==> src/rtl/sqrt_pipe_ctrl.sv <==
// sqrt_pipe_ctrl: sequencing FSM for the two-stage pipelined square-root datapath.
// Optional iteration watchdog enabled by defining SQRT_CTRL_TIMEOUT_EN.
module sqrt_pipe_ctrl #(
  parameter int MAX_ITER = 256
) (
  input  logic        clk,
  input  logic        rst,
  input  logic        in_valid_i,
  output logic        in_ready_o,
  input  logic [15:0] valor_i,
  output logic [15:0] dp_valor_o,
  output logic        dp_wr_input_o,
  output logic        dp_wr_square_o,
  output logic        dp_en_pipe_o,
  output logic        dp_ready_o,
  output logic        dp_mux_root_o,
  input  logic        dp_N_i,
  input  logic        dp_ready_i,
  input  logic [7:0]  dp_root_i,
  output logic        out_valid_o,
  input  logic        out_ready_i,
  output logic [7:0]  root_o,
  output logic        err_o
);
  typedef enum logic [2:0] {IDLE, LOAD, ITER_A, ITER_B, CORRECT, FLUSH, DRAIN, DONE} state_t;
  state_t state_q, state_d;
  logic [15:0] valor_q;
  logic [7:0] root_q, root_d;
  logic to_hit;
  logic accept;
  if (MAX_ITER < 2 || MAX_ITER > 256) begin : g_bad_max_iter
    $error("MAX_ITER out of range 2..256");
  end
  assign accept = (state_q == IDLE) && in_valid_i;
`ifdef SQRT_CTRL_TIMEOUT_EN
  logic [8:0] cnt_q, cnt_d;
  logic err_q;
  assign to_hit = cnt_q == 9'(MAX_ITER - 1);
  assign cnt_d = (state_q == LOAD) ? '0 : (state_q == ITER_B) ? cnt_q + 9'd1 : cnt_q;
  always_ff @(posedge clk) begin
    if (rst) begin
      cnt_q <= '0;
      err_q <= 1'b0;
    end else begin
      cnt_q <= cnt_d;
      if (accept) err_q <= 1'b0;
      else if (state_q == ITER_B && !dp_N_i && to_hit) err_q <= 1'b1;
    end
  end
  assign err_o = err_q;
`else
  assign to_hit = 1'b0;
  assign err_o = 1'b0;
`endif
  always_comb begin
    state_d = state_q;
    root_d = root_q;
    case (state_q)
      IDLE:    state_d = in_valid_i ? LOAD : IDLE;
      LOAD:    state_d = ITER_A;
      ITER_A:  state_d = ITER_B;
      ITER_B: begin
        state_d = dp_N_i ? CORRECT : to_hit ? DONE : ITER_A;
        root_d = (!dp_N_i && to_hit) ? 8'hFF : root_q;
      end
      CORRECT: state_d = FLUSH;
      FLUSH:   state_d = DRAIN;
      DRAIN: begin
        state_d = dp_ready_i ? DONE : DRAIN;
        root_d = dp_ready_i ? dp_root_i : root_q;
      end
      DONE:    state_d = out_ready_i ? IDLE : DONE;
      default: state_d = IDLE;
    endcase
  end
  always_ff @(posedge clk) begin
    if (rst) begin
      state_q <= IDLE;
      valor_q <= '0;
      root_q <= '0;
    end else begin
      state_q <= state_d;
      root_q <= root_d;
      if (accept) valor_q <= valor_i;
    end
  end
  assign in_ready_o = state_q == IDLE;
  assign dp_valor_o = in_ready_o ? valor_i : valor_q;
  assign dp_wr_input_o = state_q == LOAD;
  assign dp_wr_square_o = state_q == ITER_B;
  assign dp_en_pipe_o = state_q inside {LOAD, ITER_A, ITER_B, CORRECT, FLUSH};
  assign dp_mux_root_o = state_q == CORRECT;
  assign dp_ready_o = state_q == FLUSH;
  assign out_valid_o = state_q == DONE;
  assign root_o = root_q;
endmodule
==> config.mk <==
export PLATFORM = asap7
export DESIGN_NAME = sqrt_pipe_ctrl
export DESIGN_NICKNAME = d
export VERILOG_FILES = /design/src/rtl/sqrt_pipe_ctrl.sv
export SDC_FILE = /design/constraint.sdc
export NUM_CORES = 1
export LEC_CHECK = 0
export BUFFER_PORTS_ARGS = -buffer_cell BUFx2_ASAP7_75t_R
export CAP_MARGIN = 10
export CORE_UTILIZATION = 45
export CORNER = BC
export DETAILED_ROUTE_END_ITERATION = 10
export PLACE_DENSITY_LB_ADDON = 0.25
export SLEW_MARGIN = 10
export SYNTH_ARGS = -nofsm -noshare
export SYNTH_HDL_FRONTEND = slang
export SYNTH_SLANG_ARGS = --single-unit
==> constraint.sdc <==
# times in ps, capacitances in fF
create_clock -name clk -period 340 [get_ports clk]
set_clock_uncertainty 5 [all_clocks]
set_input_delay 17 -clock clk [delete_from_list [all_inputs] [get_ports clk]]
set_output_delay 17 -clock clk [all_outputs]
set_load 2 [all_outputs]
==> results.md, run 1 <==
- Row Count: 25
- WHS Path Cells: 4
- Count of different cell masters after synthesis: 23
- Cell count after synthesis: 175
- I/O pin count: 62
- Die width: 8.863 um
- Post-DP Area: 25.79 sq um
- H-tree Lvls: 1
- Status: completed
- Syn Std Cell Area: 21.20 sq um
- Reg2Reg Depth: 4
- Iter 0 DRT Violations: 34
- Sw power: 98.91 uW
- Final min period: 270.0 ps
- Design Area, Final: 27.54 sq um
- Total number of vias: 1772
- Slew @ Worst Pin: 108.8 ps
- CP Launch Point: state_q[1]
- Area share of fa/ha/maj cells after synthesis: 0%
- GRT Util Overall: 7.156%
- Vias in the first global route: 1841
- Largest net degree at the start of global routing: 27
- Max cap viols: 0
- First-pass detailed-route iteration total: 2
- Via density: 5.986
- Gr ovfl total: 0
- Slew Viols, Final: 0
- CTS tree: built
- Post-synthesis simple-gate area fraction: 25.31%
- Fin util: 59.97%
- Compound-gate portion of the synthesized area: 25.10%
- Crit path max-delay family: flip-flops
- Post-CTS Resized: 0
- Share of cells above drive strength 1: 66.26%
- Die area: 78.55 sq um
- Final worst-path cycle share: 79.42%
- Main combinational cell family by area after synthesis: simple AND/OR/NAND/NOR gates
- Leakage power figure: 0.01744 uW
- Startpoint types: register
- Critical path arrival: 248 ps
- Comb pwr share: 40.3%
- Switching Fraction: 30.74%
- GP Congestion: 0.5005
- Register area share after synthesis: 37.14%
- DP Wirelength: 318.9 um
- TritonCTS Buffers: 3
- PwrDens: 11680 nW/um^2
- Routed wire length: 447 um
- Post-synth top flop: DFFHQNx1
- Crit path max fanout: 20
- CP Cell Sequence: NAND3x2 -> INVx4 -> OA21x2 -> BUFx2
- Clock Power Share: 15.9%
- Nets: 277
- RSZ-0062 raised after global routing: no
- Final setup violation count: 0
- Total power draw: 321.7 uW
- Critical Path Stages: 4
- Core area: 45.93 sq um
- Clk sinks: 27
- Worst setup EP type: output pin
- Wire per inst: 1.510 um
- Syn_nets: 205
- Post-route antenna net violation count: 0
- Die height: 8.863 um
- Worst-Skew Late Latency: 38 ps
- Clk root buf: BUFx2
- Worst EP required: 318 ps
- Synth async-reset ratio: 0%
- Peak VDD IR: 0.002675 V
- Buffers on Ports: 60
- Pint: 222.8 uW
- Setup TNS: 0 ps
- Synth-to-layout area growth: 29.92%
- DRC viols: 0
- Hold path startpoint: rst
- Ant diodes: 0
- Layout fillers: 283
- Setup CP Type: register to output pin
- Sequential share of power: 43.8%
- Syn avg cell area: 0.1211 sq um
- Xor/xnor share of the synthesized area: 0%
- WP buf/inv: 2
- Worst min path class: input pin to register
- First-pass GRT wire length: 742 um
- Critical path's slowest cell: DFFHQNx1
- FF-to-FF Start: state_q[1]
- #FFs+latches synth: 27
- Fmax achieved: 3.703 GHz
- Max Buffers Root-to-Sink: 2
- Hold Fails Final Rpt: 0
- Initial Util: 46.16%
- Yosys warns: 1
- Clock-pin slew on the worst setup and hold paths: 32 ps
- Worst rel slew slack: 65.99%
- CP peak stage delay: 82 ps
## cells in the mapped netlist (all sizes together), types with 2 or more instances
library cell / number / area share, %
OA21: 19 / 9.1
AND3: 5 / 2.1
INV: 30 / 6.4
OR5: 8 / 4.4
AND2: 2 / 0.83
NOR2: 4 / 1.7
DFFHQN: 27 / 37
OR2: 30 / 12
AOI21: 2 / 1.1
BUF: 13 / 5.8
AND4: 2 / 1.0
AO21: 4 / 1.7
OA211: 24 / 13
## power groups by stage
stage	clock network [uW]	logic (uW)	registers [uW]
global placement	0	124	145
global route	54.7	136	142
floorplan	0	101	141
CTS	52.2	130	141
detailed placement	0	125	145
finish	51.3	130	141
## layer usage
layer	routed length, um	up-vias	global-route usage (%)
M1	-	730	-
M2	174	892	15.64
M3	204	109	13.35
M4	39	41	2.643
M5	29	0	3.322
M6	0	0	0
M7	0	-	0
## flip-flops by register name, summed over array words and instances (netlist names)
register / flops
valor_q: 16
root_o: 8
state_q: 3
## worst register-to-register path: cells and delay by family, from the launching register on
family,cells,stage delay [ps]
AO/OA/AOI/OAI,1,27
buffers and inverters,1,27
flip-flops,1,82
AND/OR/NAND/NOR,2,92
## area by class of cell
cell class	instances	area (sq um)	share of cell area (%)
inverter	30	1.356	4.923
timing repair buffer	80	5.832	21.18
clock buffer	4	0.2916	1.059
multi-input combinational	104	10.69	38.80
tap	50	1.458	5.294
tie	1	0.04374	0.1588
sequential	27	7.873	28.59
## final timing paths
check              endpoint  slack [ps]
min reg2reg       root_o[5]          48
max reg2reg     valor_q[10]          98
min              valor_q[1]           5
max          dp_valor_o[14]          70
## per-stage QoR
| step | std cells | hold WS, ps | setup WS (ps) |
|---|---|---|---|
| after global placement | 272 | 32.34 | 103.0 |
| after detailed placement | 272 | 32.51 | 99.98 |
| after floorplan | 175 | 16.83 | 173.3 |
| after CTS | 296 | 4.558 | 70.97 |
| final | 296 | 4.960 | 69.98 |
| after global routing | 296 | 3.859 | 61.05 |
## cell usage in the layout, fill, tap and decap left out
master / instances
AND2x2: 2
AND3x1: 5
AND4x1: 1
AND4x2: 1
AO21x1: 4
AOI21x1: 2
BUFx2: 84
DFFHQNx1: 27
INVx1: 29
INVx4: 1
NAND2x2: 1
NAND3x2: 1
NOR2x1: 4
OA211x2: 24
OA21x2: 19
OR2x2: 30
OR3x1: 1
OR4x1: 1
OR5x1: 8
TIELOx1: 1
## kinds of logic (layout without fill, tap and decap cells)
group | count (synthesis) | count (layout)
other | 1 | 1
and+or+nand+nor | 55 | 55
AOI/OAI and AO/OA | 49 | 49
DFF | 27 | 27
buffers and inverters | 43 | 114
## timing repair
item / in CTS / in global routing
setup buffers: 0 / 0
endpoints found under the setup margin: 0 / 0
endpoints found under the hold margin: 18 / 0
hold buffers: 20 / 0
(Power assumes the default switching activity.)
==> run 2, diff against run 1 <==
==> constraint.sdc (replaced) <==
# times in ps, capacitances in fF
create_clock -name clk -period 240 [get_ports clk]
set_clock_uncertainty 5 [all_clocks]
set_input_delay 12 -clock clk [delete_from_list [all_inputs] [get_ports clk]]
set_output_delay 12 -clock clk [all_outputs]
set_load 2 [all_outputs]
==> results.md, run 2 (synthesized netlist as in run 1, its figures left out) <==
- Status: completed
- GP Congestion: 0.4949
- Final worst-path cycle share: 95.00%
- TritonCTS Buffers: 3
- Routed wire length: 469 um
- First-pass detailed-route iteration total: 3
- PwrDens: 16950 nW/um^2
- Peak VDD IR: 0.003666 V
- Final min period: 228.0 ps
- Fmax achieved: 4.386 GHz
- Nets: 295
- Post-CTS Resized: 0
- Setup CP Type: register to output pin
- Row Count: 25
- RSZ-0062 raised after global routing: no
- Die area: 78.55 sq um
- Cell Count, Final, Fillers Out: 314
- Setup WS post-layout: 12.01 ps
- DP Wirelength: 312.8 um
- Placed insts: 274
- Worst-Skew Late Latency: 39 ps
- Critical path arrival: 211 ps
- Clk root buf: BUFx2
- DRC viols: 0
- Synth-to-layout area growth: 37.48%
- Startpoint types: register
- Multi-input logic area: 10.69 sq um
- Clock-pin slew on the worst setup and hold paths: 35 ps
- I/O pin count: 62
- Worst min path class: input pin to register
- Hold Fails Final Rpt: 0
- H-tree Lvls: 1
- Layout fillers: 263
- Max Buffers Root-to-Sink: 2
- Final setup violation count: 0
- Initial Util: 46.16%
- Buffers on Ports: 60
- Total number of vias: 1845
- Slew @ Worst Pin: 105.4 ps
- Largest net degree at the start of global routing: 27
- Final hold slack: 0.3415 ps
- Max cap viols: 0
- Gr ovfl total: 0
- Share of cells above drive strength 1: 68.56%
- Ant diodes: 0
- Wire per inst: 1.494 um
- Die width: 8.863 um
- Iter 0 DRT Violations: 48
- Via density: 5.876
- Crit path max fanout: 10
- Leakage power figure: 0.01871 uW
- Setup TNS: 0 ps
- Most flop-heavy register: valor_q
- Core area: 45.93 sq um
- CTS tree: built
- Clk sinks: 27
- Vias in the first global route: 1725
- Place WS: 28.26 ps
- Slew Viols, Final: 0
- Max reg flops: 16
- GRT Util Overall: 7.024%
- Worst EP required: 223 ps
- Commonest non-fill, non-tap cell in the layout: BUFx2
- Most frequent cells in the layout: BUFx2 (96), OR2x2 (30), INVx1 (29), DFFHQNx1 (27), OA211x2 (24)
- Die height: 8.863 um
- Post-route antenna net violation count: 0
- Fin util: 63.46%
- Sequential cell area: 7.873 sq um
- Worst rel slew slack: 67.06%
- First-pass GRT wire length: 728 um
- Worst setup EP type: output pin
==> run 2: cell count changes in the layout (fill, tap and decap cells not counted) <==
| cell | delta |
|---|---|
| BUFx2 | +12 |
| BUFx3 | +4 |
| BUFx12 | +1 |
| BUFx6f | +1 |
==> run 2: metrics by stage <==
stage | power [uW] | area, sq um
final | 493.9 | 29.15
after global routing | 507.3 | 29.15
after CTS | 485.1 | 28.24
after detailed placement | 384.0 | 25.97
after global placement | 383.2 | 25.97
after floorplan | 343.2 | 21.20
==> run 2: final cells by class <==
class                      count  area share, %
multi-input combinational    104          36.67
sequential                    27          27.01
timing repair buffer          98          24.96
tap                           50          5.003
inverter                      30          4.652
clock buffer                   4          1.551
tie                            1         0.1501
==> run 2: path summary, 6_finish.rpt <==
| kind | end | startpoint | slack [ps] | depth (start not counted) |
|---|---|---|---|---|
| worst max register to register | valor_q[5] | state_q[0] | 34 | 4 |
| worst max-delay path | dp_valor_o[8] | state_q[0] | 12 | 5 |
| worst min register to register | root_o[1] | root_o[1] | 48 | 2 |
| worst min-delay path | valor_q[14] | valor_i[14] | 0.3 | 3 |
==> run 2: worst max-delay path, stage by stage, from the launching register on <==
cell and delay, ps:
DFFHQNx1 67, NAND3x2 38, BUFx3 21, OR2x2 14, OA21x2 15, BUFx2 14
==> run 2: power by group <==
group,total (uW),switching [uW],internal [uW]
sequential,196,7.19,188
combinational,200,85.9,114
clock,98.1,52.4,45.6
==> run 2: per-layer routing <==
metal	global-route usage, %	wire length, um	vias to the layer above
M1	-	-	766
M2	16.00	186	950
M3	12.33	207	90
M4	2.854	40	39
M5	3.267	34	0
M6	0	0	0
M7	0	0	-
==> run 2: timing repair <==
item                                    in CTS  in global routing
setup buffers                                0                  3
endpoints found under the hold margin       18                  8
endpoints found under the setup margin       0                 16
hold buffers                                25                  8
==> run 3, diff against run 2 <==
--- a/config.mk
+++ b/config.mk
@@ -10,7 +10,7 @@
 export CORE_UTILIZATION = 45
 export CORNER = BC
 export DETAILED_ROUTE_END_ITERATION = 10
-export PLACE_DENSITY_LB_ADDON = 0.25
+export PLACE_DENSITY = 0.77
 export SLEW_MARGIN = 10
 export SYNTH_ARGS = -nofsm -noshare
 export SYNTH_HDL_FRONTEND = slang
==> results.md, run 3 (synthesized netlist as in run 1, its figures left out) <==
- Row Count: 25
- Slew @ Worst Pin: 101.1 ps
- Hold Fails Final Rpt: 0
- Critical path's slowest cell: DFFHQNx1
- Slew Viols, Final: 0
- Post-route antenna net violation count: 0
- Vias in the first global route: 1864
- Max Buffers Root-to-Sink: 2
- GP Congestion: 0.4893
- Final hold slack: 1.613 ps
- Final min period: 227.1 ps
- Status: completed
- Leakage power figure: 0.01869 uW
- Most frequent cells in the layout: BUFx2 (100), OR2x2 (30), INVx1 (29), DFFHQNx1 (27), OA211x2 (24)
- CTS tree: built
- CP Cell Sequence: NAND3x2 -> BUFx3 -> OR2x2 -> OA21x2 -> BUFx2
- FF-to-FF Start: state_q[2]
- CP Launch Point: state_q[0]
- Via density: 5.899
- Iter 0 DRT Violations: 43
- Ant diodes: 0
- Fmax achieved: 4.404 GHz
- Worst min path class: input pin to register
- Die area: 78.55 sq um
- First-pass detailed-route iteration total: 4
- Synth-to-layout area growth: 37.76%
- Nets: 297
- Max cap viols: 0
- First-pass GRT wire length: 756 um
- Wire per inst: 1.449 um
- Total number of vias: 1864
- CP peak stage delay: 67 ps
- Final worst-path cycle share: 94.61%
- I/O pin count: 62
- Setup TNS: 0 ps
- Startpoint types: register
- Commonest non-fill, non-tap cell in the layout: BUFx2
- DP Wirelength: 317.4 um
- Worst setup EP type: output pin
- Initial Util: 46.16%
- Critical path arrival: 210 ps
- Crit path max fanout: 16
- Buffers on Ports: 60
- Die height: 8.863 um
- PwrDens: 16770 nW/um^2
- Placed insts: 275
- DRC viols: 0
- WP buf/inv: 2
- Crit path max-delay family: flip-flops
- Clk sinks: 27
- Post-CTS setup buffer count: 0
- Final setup violation count: 0
- Die width: 8.863 um
- Setup CP Type: register to output pin
- Share of cells above drive strength 1: 68.80%
- RSZ-0062 raised after global routing: no
- Clk root buf: BUFx2
- TritonCTS Buffers: 3
- Worst rel slew slack: 68.40%
- H-tree Lvls: 1
- Max reg flops: 16
- Largest net degree at the start of global routing: 27
- Worst EP required: 223 ps
- Routed wire length: 458 um
- Total power draw: 489.9 uW
- Core area: 45.93 sq um
- Worst-Skew Late Latency: 38 ps
- Hold path startpoint: in_valid_i
- Gr ovfl total: 0
- Cell Count, Final, Fillers Out: 316
- Clock-pin slew on the worst setup and hold paths: 35 ps
- Peak VDD IR: 0.004220 V
- Most flop-heavy register: valor_q
- GRT Util Overall: 7.336%
## run 3: cell count changes in the layout (fill, tap and decap cells not counted)
cell | previous run | this run
BUFx6f | 1 | 0
BUFx3 | 4 | 3
BUFx2 | 96 | 100
## run 3: what timing repair did
action | in CTS | in global routing
gates resized for setup | 0 | 0
endpoints found under the hold margin | 18 | 1
hold buffers | 36 | 1
## run 3: layout make-up
type / count / area, sq um
clock buffer: 4 / 0.4520
fill: 275 / 16.72
inverter: 30 / 1.356
multi-input combinational: 104 / 10.69
sequential: 27 / 7.873
tap: 50 / 1.458
tie: 1 / 0.04374
timing repair buffer: 100 / 7.334
## run 3: worst paths after layout
kind	end	slack, ps	cells after the start
worst max register to register	root_o[5]	57	4
worst max-delay path	dp_valor_o[2]	13	5
worst min register to register	root_o[3]	48	2
worst min-delay path	valor_q[1]	2	3
## run 3: per-stage QoR
| step | util, % | instance area [sq um] | setup WS [ps] |
|---|---|---|---|
| 6_report | 63.59 | 29.20 | 12.94 |
| 3_5_place_dp | 56.73 | 26.05 | 55.40 |
| 5_1_grt | 63.59 | 29.20 | 5.355 |
| 4_1_cts | 63.43 | 29.13 | 13.18 |
| 3_3_place_gp | 56.73 | 26.05 | 57.16 |
| 2_1_floorplan | - | 21.20 | 73.25 |
## run 3: tightest hold or removal path: cells and delay by family
family | cells | cell delay, ps
compound gates | 1 | 19
simple gates | 1 | 14
buf+inv | 1 | 13
## run 3: where the power goes
part / internal [uW] / switching (uW)
clock: 45.6 / 52.4
combinational: 111 / 84.6
sequential: 188 / 7.52
total: 345 / 145
## run 3: layer usage
layer | wire [um] | track usage (%)
M2 | 170 | 15.57
M3 | 218 | 14.41
M4 | 42 | 2.643
M5 | 27 | 3.045
M6 | 0 | 0
M7 | 0 | 0
